--- config.mk ---
export PLATFORM = asap7
export DESIGN_NAME = regfile_wr_arbiter
export DESIGN_NICKNAME = d
export VERILOG_FILES = /design/src/rtl/regfile_wr_arbiter.sv
export SDC_FILE = /design/constraint.sdc
export NUM_CORES = 1
export LEC_CHECK = 0
export BUFFER_PORTS_ARGS = -buffer_cell BUFx4_ASAP7_75t_R
export CAP_MARGIN = 20
export CORE_MARGIN = 3
export CORE_UTILIZATION = 45
export CORNER = BC
export CTS_CLUSTER_DIAMETER = 10
export CTS_CLUSTER_SIZE = 10
export DETAILED_ROUTE_END_ITERATION = 8
export PLACE_DENSITY = 0.91
export SLEW_MARGIN = 20
export SYNTH_ARGS = -nofsm -noshare
export SYNTH_HDL_FRONTEND = slang
export SYNTH_SLANG_ARGS = --single-unit
--- constraint.sdc ---
# times in ps, capacitances in fF
create_clock -name clk -period 180 [get_ports clk]
set_input_delay 54 -clock clk [delete_from_list [all_inputs] [get_ports clk]]
set_output_delay 54 -clock clk [all_outputs]
set_load 1 [all_outputs]
--- src/rtl/regfile_wr_arbiter.sv ---
// regfile_wr_arbiter: shares the register-file write port between the pipeline (P) and the multi-cycle unit (M)
//
// P has fixed priority. M is forced through after STARVE_MAX consecutive blocked cycles.
// Ports:
//   clk, rst_n                     clock, asynchronous active-low reset
//   i_p_valid/i_p_addr/i_p_data    pipeline writeback request
//   o_p_ready                      pipeline request accepted this cycle (combinational)
//   i_m_valid/i_m_addr/i_m_data    multi-cycle unit write request
//   o_m_ready                      multi-cycle request accepted this cycle (combinational)
//   o_we3/o_a3/o_wd3               registered register-file write port
//   o_m_forced                     high while M is being forced through
module regfile_wr_arbiter #(
    parameter int DATA_W     = 32,
    parameter int ADDR_W     = 5,
    parameter int STARVE_MAX = 4
) (
    input  logic              clk,
    input  logic              rst_n,
    input  logic              i_p_valid,
    input  logic [ADDR_W-1:0] i_p_addr,
    input  logic [DATA_W-1:0] i_p_data,
    output logic              o_p_ready,
    input  logic              i_m_valid,
    input  logic [ADDR_W-1:0] i_m_addr,
    input  logic [DATA_W-1:0] i_m_data,
    output logic              o_m_ready,
    output logic              o_we3,
    output logic [ADDR_W-1:0] o_a3,
    output logic [DATA_W-1:0] o_wd3,
    output logic              o_m_forced
);
    localparam int CW = $clog2(STARVE_MAX + 1);
    localparam logic [CW-1:0] MAX = CW'(STARVE_MAX);
    logic [CW-1:0]     r_cnt;
    logic              w_force;
    logic              w_we;
    logic [ADDR_W-1:0] w_addr;
    logic [DATA_W-1:0] w_data;
    assign w_force    = r_cnt == MAX;
    assign o_p_ready  = i_p_valid && !w_force;
    assign o_m_ready  = i_m_valid && (w_force || !i_p_valid);
    assign o_m_forced = w_force;
    assign w_addr     = o_m_ready ? i_m_addr : i_p_addr;
    assign w_data     = o_m_ready ? i_m_data : i_p_data;
    // Grants to register 0 are accepted but never reach the write port.
    assign w_we       = (o_p_ready || o_m_ready) && (w_addr != '0);
    always_ff @(posedge clk or negedge rst_n) begin
        if (!rst_n) begin
            r_cnt <= '0;
            o_we3 <= 1'b0;
            o_a3  <= '0;
            o_wd3 <= '0;
        end else begin
            r_cnt <= (i_m_valid && !o_m_ready) ? (w_force ? r_cnt : r_cnt + 1'b1) : '0;
            o_we3 <= w_we;
            if (w_we) begin
                o_a3  <= w_addr;
                o_wd3 <= w_data;
            end
        end
    end
endmodule
--- asap7_excerpts/config.mk ---
# From asap7/config.mk (excerpt)
# The design's config.mk overrides what is set with ?=.
export DONT_USE_CELLS          = *x1p*_ASAP7* *xp*_ASAP7*
export DONT_USE_CELLS          += SDF* ICG*
export IO_PLACER_H             ?= M4
export IO_PLACER_V             ?= M5
export PLACE_DENSITY ?= 0.60
export MIN_ROUTING_LAYER       ?= M2
export MIN_CLK_ROUTING_LAYER   ?= M4
export MAX_ROUTING_LAYER       ?= M7
--- asap7_excerpts/tech.lef ---
# From asap7/lef/asap7_tech_1x_201209.lef (excerpt)
LAYER M2
  TYPE ROUTING ;
  DIRECTION HORIZONTAL ;
  WIDTH 0.018 ;
  PITCH 0.045 0.036 ;
END M2
LAYER M3
  TYPE ROUTING ;
  DIRECTION VERTICAL ;
  PITCH 0.036 ;
  WIDTH 0.018 ;
END M3
LAYER M4
  TYPE ROUTING ;
  DIRECTION HORIZONTAL ;
  PITCH 0.048 ;
  WIDTH 0.024 ;
END M4
LAYER M5
  TYPE ROUTING ;
  DIRECTION VERTICAL ;
  PITCH 0.048 ;
  WIDTH 0.024 ;
END M5
LAYER M6
  TYPE ROUTING ;
  DIRECTION HORIZONTAL ;
  PITCH 0.064 ;
  WIDTH 0.032 ;
END M6
LAYER M7
  TYPE ROUTING ;
  DIRECTION VERTICAL ;
  PITCH 0.064 ;
  WIDTH 0.032 ;
  TYPE ROUTING ;
  DIRECTION VERTICAL ;
END M7
# From asap7/lef/asap7sc7p5t_28_R_1x_220121a.lef (excerpt)
SITE asap7sc7p5t
  CLASS CORE ;
  SIZE 0.054 BY 0.270 ;
END asap7sc7p5t
--- asap7_excerpts/setRC.tcl ---
# From asap7/setRC.tcl (excerpt)
# Resistance in kohm and capacitance in fF, per um of wire. Final timing uses extracted values instead.
set_layer_rc -layer M2 -resistance 4.62311E-02 -capacitance 1.84542E-01
set_layer_rc -layer M3 -resistance 3.63251E-02 -capacitance 1.53955E-01
set_layer_rc -layer M4 -resistance 2.03083E-02 -capacitance 1.89434E-01
set_layer_rc -layer M5 -resistance 1.93005E-02 -capacitance 1.71593E-01
set_layer_rc -layer M6 -resistance 1.18619E-02 -capacitance 1.76146E-01
set_layer_rc -layer M7 -resistance 1.25311E-02 -capacitance 1.47030E-01
set_wire_rc -signal -resistance 3.23151E-02 -capacitance 1.73323E-01
set_wire_rc -clock -resistance 5.13971E-02 -capacitance 1.44549E-01
--- asap7_excerpts/cells.lib ---
/* An excerpt, not the whole library; the values are those that the flow read. It holds, for a
   selection of cell families, the type with the most total area after synthesis of run 1. Some
   cells of the worst setup path after synthesis of run 1 are included. Some of that path's arcs
   have their delay table, with only the index points near the path's slews and loads. The other
   tables are samples, cut to their first index points. Units and nominal conditions, the same in
   each file, are given once. Other cells, attributes and tables are omitted. */
/* asap7/lib/NLDM/asap7sc7p5t_AO_RVT_FF_nldm_211120.lib.gz */
library (asap7sc7p5t_AO_RVT_FF_nldm_211120) {
  delay_model : table_lookup;
  capacitive_load_unit (1,ff);
  leakage_power_unit : "1pW";
  time_unit : "1ps";
  voltage_unit : "1V";
  nom_temperature : 0;
  nom_voltage : 0.77;
  operating_conditions (PVT_0P77V_0C) {
    process : 1;
    temperature : 0;
    voltage : 0.77;
  }
  lu_table_template (delay_template_7x7_x1) {
    variable_1 : input_net_transition;
    variable_2 : total_output_net_capacitance;
  }
  cell (AO21x1_ASAP7_75t_R) {
    area : 0.08748;
    leakage_power () {
      value : 82.0151;
    }
    pin (Y) {
      direction : output;
      function : "(A1 * A2) + (B)";
    }
    pin (A1) {
      direction : input;
      capacitance : 0.620008;
    }
    pin (A2) {
      direction : input;
      capacitance : 0.634173;
    }
    pin (B) {
      direction : input;
      capacitance : 0.634463;
    }
  }
  cell (AO21x2_ASAP7_75t_R) {
    area : 0.10206;
    pin (Y) {
      direction : output;
      function : "(A1 * A2) + (B)";
      timing () {
        related_pin : "A2";
        timing_sense : positive_unate;
        timing_type : combinational;
        cell_fall (delay_template_7x7_x1) {
          index_1 ("5, 10, 20");
          index_2 ("2.88, 5.76");
          values ( \
            "19.2061, 23.3113", \
            "20.5338, 24.6547", \
            "23.5467, 27.6445" \
          );
        }
      }
    }
    pin (A1) {
      direction : input;
      capacitance : 0.619635;
    }
    pin (A2) {
      direction : input;
      capacitance : 0.635558;
    }
    pin (B) {
      direction : input;
      capacitance : 0.635811;
    }
  }
}
/* asap7/lib/NLDM/asap7sc7p5t_INVBUF_RVT_FF_nldm_220122.lib.gz */
library (asap7sc7p5t_INVBUF_RVT_FF_nldm_211120) {
  lu_table_template (delay_template_7x7_x1) {
    variable_1 : input_net_transition;
    variable_2 : total_output_net_capacitance;
  }
  cell (BUFx2_ASAP7_75t_R) {
    area : 0.0729;
    pin (Y) {
      direction : output;
      function : "A";
      timing () {
        related_pin : "A";
        timing_sense : positive_unate;
        timing_type : combinational;
        cell_rise (delay_template_7x7_x1) {
          index_1 ("20, 40");
          index_2 ("5.76, 11.52");
          values ( \
            "23.4934, 31.2509", \
            "27.2907, 35.1222" \
          );
        }
      }
    }
    pin (A) {
      direction : input;
      capacitance : 0.577042;
    }
  }
  cell (INVx1_ASAP7_75t_R) {
    area : 0.04374;
    pin (Y) {
      direction : output;
      function : "!A";
      timing () {
        related_pin : "A";
        timing_sense : negative_unate;
        timing_type : combinational;
        cell_fall (delay_template_7x7_x1) {
          index_1 ("10, 20, 40");
          index_2 ("0.72, 1.44");
          values ( \
            "5.91043, 7.93671", \
            "7.4414, 10.1602", \
            "9.35102, 13.0167" \
          );
        }
      }
    }
    pin (A) {
      direction : input;
      capacitance : 0.683716;
    }
  }
}
/* asap7/lib/NLDM/asap7sc7p5t_OA_RVT_FF_nldm_211120.lib.gz */
library (asap7sc7p5t_OA_RVT_FF_nldm_211120) {
  cell (OA21x2_ASAP7_75t_R) {
    area : 0.10206;
    leakage_power () {
      value : 118.393;
    }
    pin (Y) {
      direction : output;
      function : "(A1 * B) + (A2 * B)";
    }
    pin (A1) {
      direction : input;
      capacitance : 0.618357;
    }
    pin (A2) {
      direction : input;
      capacitance : 0.64849;
    }
    pin (B) {
      direction : input;
      capacitance : 0.636321;
    }
  }
}
/* asap7/lib/NLDM/asap7sc7p5t_SIMPLE_RVT_FF_nldm_211120.lib.gz */
library (asap7sc7p5t_SIMPLE_RVT_FF_nldm_250407) {
  lu_table_template (delay_template_7x7) {
    variable_1 : input_net_transition;
    variable_2 : total_output_net_capacitance;
  }
  cell (AND2x4_ASAP7_75t_R) {
    area : 0.1458;
    pin (Y) {
      direction : output;
      function : "(A * B)";
      timing () {
        related_pin : "B";
        timing_sense : positive_unate;
        timing_type : combinational;
        cell_fall (delay_template_7x7) {
          index_1 ("20, 40, 80");
          index_2 ("2.88, 5.76");
          values ( \
            "18.1853, 20.4022", \
            "22.8465, 25.1844", \
            "29.4255, 31.9446" \
          );
        }
      }
    }
    pin (A) {
      direction : input;
      capacitance : 1.12829;
    }
    pin (B) {
      direction : input;
      capacitance : 1.0873;
    }
  }
  cell (AND3x1_ASAP7_75t_R) {
    area : 0.08748;
    cell_leakage_power : 64.4823;
    leakage_power () {
      value : 64.4823;
    }
    pin (Y) {
      direction : output;
      function : "(A * B * C)";
    }
    pin (A) {
      direction : input;
      capacitance : 0.653322;
    }
    pin (B) {
      direction : input;
      capacitance : 0.612447;
    }
    pin (C) {
      direction : input;
      capacitance : 0.645417;
    }
  }
  cell (NAND2x1_ASAP7_75t_R) {
    area : 0.08748;
    cell_leakage_power : 73.0228;
    leakage_power () {
      value : 73.0228;
    }
    pin (Y) {
      direction : output;
      function : "(!A) + (!B)";
    }
    pin (A) {
      direction : input;
      capacitance : 1.07898;
    }
    pin (B) {
      direction : input;
      capacitance : 1.08055;
    }
  }
  cell (NAND2x2_ASAP7_75t_R) {
    area : 0.1458;
    pin (Y) {
      direction : output;
      function : "(!A) + (!B)";
      timing () {
        related_pin : "B";
        timing_sense : negative_unate;
        timing_type : combinational;
        cell_rise (delay_template_7x7) {
          index_1 ("10, 20");
          index_2 ("1.44, 2.88, 5.76");
          values ( \
            "7.92297, 10.0419, 14.0515", \
            "10.1703, 12.9648, 17.418" \
          );
        }
      }
    }
    pin (A) {
      direction : input;
      capacitance : 2.09909;
    }
    pin (B) {
      direction : input;
      capacitance : 2.22176;
    }
  }
}
/* asap7/lib/NLDM/asap7sc7p5t_SEQ_RVT_FF_nldm_220123.lib */
library (asap7sc7p5t_SEQ_RVT_FF_nldm_220123) {
  lu_table_template (delay_template_7x7) {
    variable_1 : input_net_transition;
    variable_2 : total_output_net_capacitance;
  }
  power_lut_template (passive_power_template_7x1) {
    variable_1 : input_transition_time;
  }
  cell (DFFASRHQNx1_ASAP7_75t_R) {
    area : 0.37908;
    leakage_power () {
      value : 190.671;
    }
    pin (QN) {
      direction : output;
      function : "IQN";
      timing () {
        related_pin : "CLK";
        timing_sense : non_unate;
        timing_type : rising_edge;
        cell_fall (delay_template_7x7) {
          index_1 ("5, 10, 20");
          index_2 ("2.88, 5.76");
          values ( \
            "46.7566, 56.3899", \
            "48.2945, 57.9249", \
            "51.0991, 60.73" \
          );
        }
      }
    }
    pin (CLK) {
      direction : input;
      capacitance : 0.503152;
      internal_power () {
        when : "(!D * !RESETN * !SETN * !QN)";
        rise_power (passive_power_template_7x1) {
          index_1 ("5, 10, 20");
          values ( \
            "0.3345, 0.32966, 0.324972" \
          );
        }
      }
    }
    pin (D) {
      direction : input;
      capacitance : 0.623429;
    }
    pin (RESETN) {
      direction : input;
      capacitance : 0.802909;
    }
    pin (SETN) {
      direction : input;
      capacitance : 1.16446;
    }
    ff (IQN,IQNN) {
      clear : "!SETN";
      clocked_on : "CLK";
      next_state : "!D";
      preset : "!RESETN";
    }
  }
}
### Use of the excerpt's cells after synthesis of run 1

Cells by type
* DFFASRHQNx1: count 41, area of all instances 15.542 um^2
* OA21x2: count 37, area of all instances 3.776 um^2
* AO21x1: count 39, area of all instances 3.412 um^2
* AND3x1: count 38, area of all instances 3.324 um^2
* NAND2x1: count 36, area of all instances 3.149 um^2
* INVx1: count 42, area of all instances 1.837 um^2
* BUFx2: count 10, area of all instances 0.729 um^2
* AO21x2: count 2, area of all instances 0.204 um^2
* AND2x4: count 1, area of all instances 0.146 um^2
* NAND2x2: count 1, area of all instances 0.146 um^2
* types not in the excerpt (12): count 24, area of all instances 2.814 um^2
* all cells: count 271, area of all instances 35.079 um^2

### Slew, load and delay along the worst setup path after synthesis of run 1

Ideal clock, no wire load.

* path kind: reg-to-output
* launch clock arrival: 0.0 ps

Arcs
* DFFASRHQNx1: arc CLK -> QN, transitions rise -> fall, input slew 0.0 ps, fanout 5, output load 4.96 fF, cell delay 52.2 ps, output arrival 52.2 ps
* AND2x4: arc B -> Y, transitions fall -> fall, input slew 36.7 ps, fanout 3, output load 2.21 fF, cell delay 21.5 ps, output arrival 73.7 ps
* AO21x2: arc A2 -> Y, transitions fall -> fall, input slew 7.3 ps, fanout 5, output load 5.32 fF, cell delay 23.3 ps, output arrival 97.0 ps
* NAND2x2: arc B -> Y, transitions fall -> rise, input slew 17.5 ps, fanout 9, output load 5.54 fF, cell delay 16.2 ps, output arrival 113.2 ps
* BUFx2: arc A -> Y, transitions rise -> rise, input slew 23.4 ps, fanout 10, output load 6.39 fF, cell delay 25.0 ps, output arrival 138.2 ps
* INVx1: arc A -> Y, transitions rise -> fall, input slew 22.1 ps, fanout 1, output load 1.00 fF, cell delay 8.7 ps, output arrival 146.9 ps

* arrival: 146.9 ps
* required time: 126.0 ps
* setup slack: -20.9 ps

==> flow_summary_export.csv, run 1 <==
group,metric,value,unit
outcome,status,"finished, violations left",
outcome,violations,"negative setup slack",
setup_path,r2r_end,"o_wd3[1]",
setup_path,setup.worst_path.class,"reg -> out",
setup_path,path_cells,"INVx2 > AO21x2 > BUFx6f > INVx3 > BUFx6f",
floorplanning,start_util,47.61,%
setup_path,critPathMaxFanout,4,
synthesis,yosys.area.top_type_share,44.31,%
sta,whs,21.23,ps
route,drtAntennaViolNets,0,
final_layout,layout-drive-gt1-share,55.74,%
sta,relSlewSlack,74.40,%
setup_path,critPathRequiredTime,126,ps
sta,worst_slew_pin_slew,81.93,ps
setup_path,crit_top_cell,"BUFx6f",
final_layout,num_antenna_cells,0,
synthesis,synth_area_leader_cell,"DFFASRHQNx1",
synthesis,synth.avg_cell_area,0.1294,um2
cts,insertion_delay,39,ps
power,clkPwrFrac,23.7,%
synthesis,yosysUniqueCellTypes,22,
synthesis,synth.area.top_cells,"DFFASRHQNx1 44%, OA21x2 11%, AO21x1 9.7%",
synthesis,syn_inst,271,
power,p_int,0.6802,mW
setup_path,worst_path_largest_cell_delay,55,ps
route,routed_wl,1216,um
synthesis,syn_area,35.08,um2
floorplanning,ios,119,
sta,rsz0062_at_grt,"yes",
power,swShare,30.40,%
power,peakVddDrop,5582,uV
floorplanning,fp-row-count,31,
setup_path,reg2reg_slack,-32,ps
cts,clk_path_buf_depth,2,
sta,slew_violations,0,
cts,cts_made_buffers,5,
sta,finalCritPeriodShare,120.7,%
place,hpwl,909.8,um
cts,root_buffer,"BUFx2",
route,wl_per_cell,2.286,um
setup_path,crit_arrival,163,ps
synthesis,ys_seq_area_share,44.31,%
cts,cts_hold_buf,0,
setup_path,start_kind,"register",
power,power_frac_comb,39.2,%
sta,clock.fmax,4605,MHz
run,maxCapViolCount,0,
place,gp_congestion,0.5278,
power,power_density,16940,nW/um2
sta,hold_violations,0,
cts,h-tree-depth,2,
global_route,grt_pass1_wl,1780,um
route,vias,3263,
final_layout,final_nets,547,
floorplanning,die_x,14.83,um
final_layout,syn2layout_area_growth,64.51,%
sta,finalSetupViolCount,41,
power,p_leak,34.72,nW
power,power.switching,0.2971,mW
global_route,grt_max_degree,42,
power,finalPower,0.9773,mW
route,drt_iter0_markers,106,
setup_path,rr_worst_depth,10,
setup_path,worstSetupEndpointType,"output port",
sta,finClkSkew,3.173,ps
cts,cts_tree,"built",
global_route,grt_pass1_vias,3169,
global_route,grtUsageTotal,6.326,%
synthesis,ys_seq_elements,41,
min_path,hold_path_class,"in -> async",
setup_path,critPathSlowestCell,"DFFASRHQNx1",
route,vias_per_cell,6.133,
floorplanning,core,73.67,um2
sta,final.setup.worst_slack,-37.18,ps
setup_path,regToRegStartpoint,"r_cnt[2]",
power,power_frac_seq,37.1,%
synthesis,yosysWarningCount,1,
floorplanning,die_y,14.83,um
route,firstDrtPassIters,4,
cts,cts_sinks,41,
sta,min_period,217.2,ps
route,drc,0,
global_route,grt_overflow,0,
place,numPortBuffers,118,
cts,path_clk_slew,27,ps
floorplanning,die_area,219.9,um2
==> what timing repair did <==
action / CTS / global route
gates resized for setup: 33 / 21
setup endpoints to repair: 40 / 51
pin swaps: 5 / 9
setup buffers: 17 / 13
gates cloned: 6 / 0
==> how the worst max path moves through the flow <==
stage,start,to,slack (ps)
3_5_place_dp,i_p_valid,o_p_ready,-26
2_1_floorplan,r_cnt[0],o_m_ready,-14
4_1_cts,r_cnt[0],o_p_ready,-37
3_3_place_gp,i_p_valid,o_p_ready,-24
6_report,r_cnt[2],o_p_ready,-37
5_1_grt,r_cnt[2],o_p_ready,-42
==> metal layers <==
| metal | GRT usage (%) | vias up | wire, um | share of wire [%] |
|---|---|---|---|---|
| M7 | 0 | - | 0 | 0 |
| M6 | 0 | 0 | 0 | 0 |
| M5 | 3.831 | 0 | 118 | 9.7 |
| M4 | 4.943 | 70 | 193 | 16 |
| M3 | 11.55 | 243 | 551 | 45 |
| M2 | 11.02 | 1714 | 353 | 29 |
| M1 | - | 1236 | - | - |
==> layout make-up <==
| cell class | count | area [um2] |
|---|---|---|
| Multi-Input combinational cell | 167 | 17.74 |
| Inverter | 43 | 1.997 |
| Tap cell | 62 | 1.808 |
| Fill cell | 329 | 15.97 |
| Timing Repair Buffer | 170 | 17.92 |
| Tie cell | 41 | 1.793 |
| Clock buffer | 8 | 0.9040 |
| Sequential cell | 41 | 15.54 |
==> sequential cells by signal, summed over array words and instances, names as in the netlist <==
register / count
o_a3: 5
o_we3: 1
o_wd3: 32
r_cnt: 3
==> cells by family after synthesis <==
kind of cell / share of synthesized area (%)
flip-flops: 44.31
AND/OR/NAND/NOR: 20.74
other: 0.1247
XOR/XNOR: 0.4572
AO/OA/AOI/OAI: 23.23
buffers and inverters: 11.14
==> synth_stat cells, drive strengths merged <==
| library cell | instances |
|---|---|
| OR5 | 2 |
| AOI211 | 1 |
| AND2 | 2 |
| XOR2 | 1 |
| AOI21 | 1 |
| TIEHI | 1 |
| OA21 | 37 |
| BUF | 20 |
| OR4 | 1 |
| NAND2 | 37 |
| AO21 | 41 |
| INV | 43 |
| OAI21 | 4 |
| DFFASRHQN | 41 |
| AND3 | 38 |
| OR2 | 1 |
==> worst max-delay path: cells and delay by family, from the launching register on <==
kind | cells | cell delay, ps
compound gates | 1 | 25
buf+inv | 4 | 43
flops | 1 | 55
==> power groups by stage <==
stage / Sequential [mW] / Clock (mW) / Combinational [mW]
6_report: 0.363 / 0.232 / 0.383
5_1_grt: 0.365 / 0.243 / 0.400
4_1_cts: 0.365 / 0.232 / 0.362
3_5_place_dp: 0.372 / 0 / 0.334
3_3_place_gp: 0.371 / 0 / 0.329
2_1_floorplan: 0.369 / 0 / 0.181
==> metrics by stage <==
stage	TNS, ps	setup WS [ps]	cells	cell area (um2)	utilization (%)
after floorplan	-462.1	-14.18	311	38.68	-
after global placement	-757.9	-24.15	491	52.15	70.79
after detailed placement	-846.5	-26.36	491	52.15	70.79
after CTS	-962.7	-37.20	522	56.21	76.29
after global routing	-1246	-41.86	532	57.71	78.33
final	-1052	-37.18	532	57.71	78.33
==> placed cells by master (no fill, tap or decap) <==
cell type    Yosys  layout
AND2x4           1       2
AND3x1          38      38
AO21x1          39      38
AO21x2           2       4
AOI211x1         1       1
AOI21x1          1       1
BUFx12           0       2
BUFx2           10       8
BUFx3            3      29
BUFx4            0     113
BUFx4f           0       3
BUFx6f           7      23
DFFASRHQNx1     41      41
INVx1           42      39
INVx2            1       1
INVx3            0       2
INVx4            0       1
NAND2x1         36       2
NAND2x2          1      35
OA21x2          37      37
OAI21x1          4       4
OR2x2            1       1
OR4x1            1       1
OR5x1            2       2
TIEHIx1          1      41
XOR2x2           1       1
Power figures use the tool's default switching activity.
==> run 2, diff against run 1 <==
--- a/config.mk
+++ b/config.mk
@@ -13,7 +13,8 @@
 export CTS_CLUSTER_DIAMETER = 10
 export CTS_CLUSTER_SIZE = 10
 export DETAILED_ROUTE_END_ITERATION = 8
-export PLACE_DENSITY = 0.91
+export PLACE_DENSITY = 0.85
+export RECOVER_POWER = 25
 export SLEW_MARGIN = 20
 export SYNTH_ARGS = -nofsm -noshare
 export SYNTH_HDL_FRONTEND = slang
==> flow_summary_export.csv, run 2 (synthesis results as in run 1) <==
group,metric,value,unit
route,drtAntennaViolNets,0,
cts,cts_made_buffers,5,
setup_path,regToRegStartpoint,"r_cnt[0]",
cts,clk_path_buf_depth,2,
outcome,status,"finished, violations left",
route,vias_per_cell,6.177,
setup_path,critPathSlowestCell,"DFFASRHQNx1",
floorplanning,die_x,14.83,um
global_route,grtUsageTotal,6.321,%
setup_path,start_kind,"register",
min_path,hold_path_class,"in -> async",
sta,slew_violations,0,
sta,whs,32.05,ps
sta,finalSetupViolCount,41,
cts,path_clk_slew,28,ps
floorplanning,die_area,219.9,um2
power,p_leak,35.59,nW
place,gp_congestion,0.5343,
route,vias,3317,
setup_path,critPathMaxFanout,3,
sta,rsz0062_at_grt,"yes",
global_route,grt_pass1_wl,1753,um
final_layout,layout_common_cells,"114 x BUFx4, 41 x DFFASRHQNx1, 41 x TIEHIx1, 40 x INVx1",
final_layout,syn2layout_area_growth,67.92,%
sta,finClkSkew,3.789,ps
setup_path,worstSetupEndpointType,"output port",
global_route,grt_max_degree,42,
setup_path,rr_worst_depth,9,
final_layout,layout-drive-gt1-share,55.58,%
sta,min_period,219.8,ps
final_layout,final_common_cell,"BUFx4",
route,firstDrtPassIters,4,
sta,hold_violations,0,
setup_path,crit_top_cell,"BUFx6f",
setup_path,cp_num_buf_inv,3,
route,wl_m4,211,um
global_route,grt_pass1_vias,3139,
power,finalPower,0.9560,mW
setup_path,path_cells,"AND2x4 > AO21x2 > BUFx6f > INVx4 > BUFx6f",
route,routed_wl,1230,um
setup_path,crit_arrival,166,ps
sta,final.setup.worst_slack,-39.80,ps
route,wl_per_cell,2.291,um
cts,cts_hold_buf,0,
final_layout,stdcell_area,58.90,um2
sta,finalCritPeriodShare,122.1,%
setup_path,critPathRequiredTime,126,ps
cts,root_buffer,"BUFx2",
final_layout,max_flop_register,"o_wd3",
setup_path,reg2reg_slack,-37,ps
route,wl_m2,387,um
floorplanning,fp-row-count,31,
setup_path,crit_path_start,"r_cnt[0]",
sta,relSlewSlack,52.70,%
sta,clock.fmax,4550,MHz
cts,insertion_delay,40,ps
route,drt_iter0_markers,67,
setup_path,cp_top_family,"flip-flops",
place,dp_slack,-25.49,ps
final_layout,final_nets,553,
sta,worst_slew_pin_slew,151.4,ps
final_layout,largest_register_ffs,32,
floorplanning,ios,119,
outcome,violations,"negative setup slack",
final_layout,num_antenna_cells,0,
floorplanning,core,73.67,um2
floorplanning,die_y,14.83,um
floorplanning,start_util,47.61,%
place,numPortBuffers,118,
place,hpwl,919.8,um
setup_path,worst_path_largest_cell_delay,49,ps
place,place_inst,490,
final_layout,layoutNonFillerInstCount,537,
power,peakVddDrop,4574,uV
final_layout,fill_cells,363,
cts,h-tree-depth,2,
power,power_density,16230,nW/um2
final_layout,biggestRegsByFlops,"o_wd3: 32 flops, o_a3: 5 flops, r_cnt: 3 flops",
route,m3_length,508,um
route,drc,0,
cts,cts_tree,"built",
setup_path,r2r_end,"o_wd3[1]",
setup_path,setup.worst_path.class,"reg -> out",
place,dpl_cell_area,52.12,um2
run,maxCapViolCount,0,
final_layout,register_area,15.54,um2
cts,cts_sinks,41,
final_layout,multi_input_area,17.57,um2
global_route,grt_overflow,0,
run 2: layout make-up:
type / instances / area share (%)
clock inverter: 1 / 0.1238
multi-input combinational: 167 / 29.83
tie: 41 / 3.045
clock buffer: 6 / 1.015
inverter: 43 / 3.366
timing repair buffer: 176 / 33.17
sequential: 41 / 26.39
tap: 62 / 3.069
run 2: timing repair:
| action | CTS | global route |
|---|---|---|
| gates resized for setup | 35 | 27 |
| setup endpoints to repair | 40 | 52 |
| setup buffers | 14 | 17 |
| pin swaps | 9 | 7 |
| cloned | 11 | 1 |
run 2: how the worst max path moves through the flow:
stage,cells past startpoint,endpoint
after detailed placement,6,o_wd3[20]
after global routing,5,o_p_ready
after floorplan,5,o_m_ready
after CTS,5,o_p_ready
final,5,o_p_ready
after global placement,6,o_wd3[21]
run 2: per-stage QoR:
stage	utilization [%]	TNS (ps)
5_1_grt	79.95	-1449
3_5_place_dp	70.75	-851.3
2_1_floorplan	-	-462.1
6_report	79.95	-1252
4_1_cts	76.67	-855.0
3_3_place_gp	70.75	-752.5
run 2: metal layers:
layer / share of wire [%] / track usage, %
M2: 31 / 11.77
M3: 41 / 10.78
M4: 17 / 4.926
M5: 9.9 / 3.991
M6: 0 / 0
M7: 0 / 0
run 2: where the power goes:
part	switching, mW	internal (mW)	leakage, nW
combinational	0.152	0.250	30.2
clock	0.114	0.0785	0.495
sequential	0.0361	0.326	4.87
==> run 3, diff against run 2 <==
--- a/config.mk
+++ b/config.mk
@@ -7,13 +7,14 @@
 export LEC_CHECK = 0
 export BUFFER_PORTS_ARGS = -buffer_cell BUFx4_ASAP7_75t_R
 export CAP_MARGIN = 20
+export CELL_PAD_IN_SITES_DETAIL_PLACEMENT = 1
+export CELL_PAD_IN_SITES_GLOBAL_PLACEMENT = 1
 export CORE_MARGIN = 3
-export CORE_UTILIZATION = 45
+export CORE_UTILIZATION = 33
 export CORNER = BC
-export CTS_CLUSTER_DIAMETER = 10
 export CTS_CLUSTER_SIZE = 10
 export DETAILED_ROUTE_END_ITERATION = 8
-export PLACE_DENSITY = 0.85
+export PLACE_DENSITY = 0.83
 export RECOVER_POWER = 25
 export SLEW_MARGIN = 20
 export SYNTH_ARGS = -nofsm -noshare
==> flow_summary_export.csv, run 3 (synthesis results as in run 1) <==
group,metric,value,unit
outcome,status,"finished, violations left",
outcome,violations,"negative setup slack",
global_route,grtUsageTotal,5.430,%
cts,cts_made_buffers,5,
cts,path_clk_slew,29,ps
power,p_int,0.6369,mW
min_path,hold_path_class,"in -> async",
route,vias_per_cell,5.906,
sta,hold_violations,0,
setup_path,setup.worst_path.class,"reg -> out",
cts,clk_path_buf_depth,2,
final_layout,final_common_cell,"BUFx4",
final_layout,layoutNonFillerInstCount,541,
sta,rsz0062_at_grt,"yes",
final_layout,max_flop_register,"o_wd3",
sta,min_period,218.6,ps
place,dpl_cell_area,53.49,um2
floorplanning,fp-row-count,37,
cts,root_buffer,"BUFx2",
power,power_frac_comb,41.7,%
floorplanning,die_area,266.0,um2
global_route,grt_overflow,0,
power,finalPower,0.9296,mW
place,place_inst,511,
place,numPortBuffers,118,
sta,finalSetupViolCount,41,
sta,slew_violations,0,
cts,cts_hold_buf,0,
power,power_frac_seq,39.2,%
final_layout,final_nets,545,
final_layout,fill_cells,752,
route,drtAntennaViolNets,0,
final_layout,layout_common_cells,"115 x BUFx4, 41 x DFFASRHQNx1, 41 x TIEHIx1, 40 x INVx1",
final_layout,stdcell_area,58.36,um2
sta,worst_slew_pin_slew,144.9,ps
place,gp_congestion,0.5142,
floorplanning,die_y,16.31,um
route,wl_per_cell,2.290,um
global_route,grt_pass1_wl,1802,um
floorplanning,core,102.5,um2
route,drc,0,
route,firstDrtPassIters,2,
place,hpwl,973,um
global_route,grt_max_degree,42,
cts,insertion_delay,39,ps
setup_path,reg2reg_slack,-27,ps
setup_path,critPathRequiredTime,126,ps
power,clkPwrFrac,19.1,%
setup_path,critPathMaxFanout,3,
sta,finalCritPeriodShare,121.4,%
sta,fin_setup_tns,-870.0,ps
final_layout,num_antenna_cells,0,
final_layout,biggestRegsByFlops,"o_wd3: 32 flops, o_a3: 5 flops, r_cnt: 3 flops",
power,peakVddDrop,4745,uV
setup_path,worstSetupEndpointType,"output port",
floorplanning,start_util,34.22,%
cts,h-tree-depth,2,
sta,finClkSkew,4.071,ps
global_route,grt_pass1_vias,3222,
sta,relSlewSlack,54.73,%
route,routed_wl,1239,um
cts,cts_sinks,41,
final_layout,fin_util,56.94,%
final_layout,syn2layout_area_growth,66.38,%
setup_path,crit_arrival,165,ps
sta,clock.fmax,4575,MHz
power,p_leak,35.02,nW
route,drt_iter0_markers,64,
final_layout,largest_register_ffs,32,
cts,cts_tree,"built",
final_layout,layout-drive-gt1-share,55.46,%
setup_path,start_kind,"register",
floorplanning,die_x,16.31,um
power,power_density,15930,nW/um2
floorplanning,ios,119,
run,maxCapViolCount,0,
power,swShare,31.49,%
power,power.switching,0.2927,mW
sta,final.setup.worst_slack,-38.57,ps
route,vias,3195,
## run 3: power by group through the flow
| stage | combinational [mW] | sequential [mW] | clock (mW) |
|---|---|---|---|
| 2_1_floorplan | 0.181 | 0.369 | 0 |
| 4_1_cts | 0.379 | 0.367 | 0.179 |
| 6_report | 0.387 | 0.365 | 0.178 |
| 3_5_place_dp | 0.343 | 0.372 | 0 |
| 3_3_place_gp | 0.339 | 0.372 | 0 |
| 5_1_grt | 0.407 | 0.367 | 0.189 |
## run 3: layer usage
metal	track usage, %	wire, um
M7	0	0
M6	0	0
M5	3.167	127
M4	4.059	180
M3	10.15	538
M2	9.499	393
## run 3: layout make-up
cell class / count / area [um2] / area share, %
Clock buffer: 7 / 0.6124 / 1.049
Inverter: 43 / 1.954 / 3.347
Multi-Input combinational cell: 166 / 17.70 / 30.33
Sequential cell: 41 / 15.54 / 26.63
Tap cell: 74 / 2.158 / 3.697
Tie cell: 41 / 1.793 / 3.073
Timing Repair Buffer: 169 / 18.60 / 31.88
## run 3: through the flow
stage	hold WS [ps]	worst slack [ps]
finish	32.63	-38.57
detailed placement	38.62	-26.86
floorplan	36.81	-14.18
CTS	25.74	-37.54
global placement	38.19	-23.91
global route	36.68	-45.07
## run 3: critical path, cell delays in order (launching register included)
cell	delay, ps
DFFASRHQNx1	49
AND2x4	18
AO21x2	22
BUFx3	16
INVx2	7
BUFx6f	12
## run 3: what timing repair did
item                                    in CTS  in global routing
endpoints found under the setup margin      38                 47
endpoints found under the hold margin        0                  0
resized for setup                           39                  7
cloned                                       7                  0
setup buffers                               10                  7
pin swaps                                    4                  2
## run 3: path summary, 6_finish.rpt
kind / from / end / cells after the start
setup / recovery: r_cnt[0] / o_p_ready / 5
min in group clk: o_a3[1] / o_a3[1] / 1
hold / removal: rst_n / o_wd3[0] / 1
max in group asynchronous: rst_n / o_wd3[13] / 1
setup reg to reg: r_cnt[0] / o_wd3[15] / 9
hold reg to reg: o_a3[1] / o_a3[1] / 1
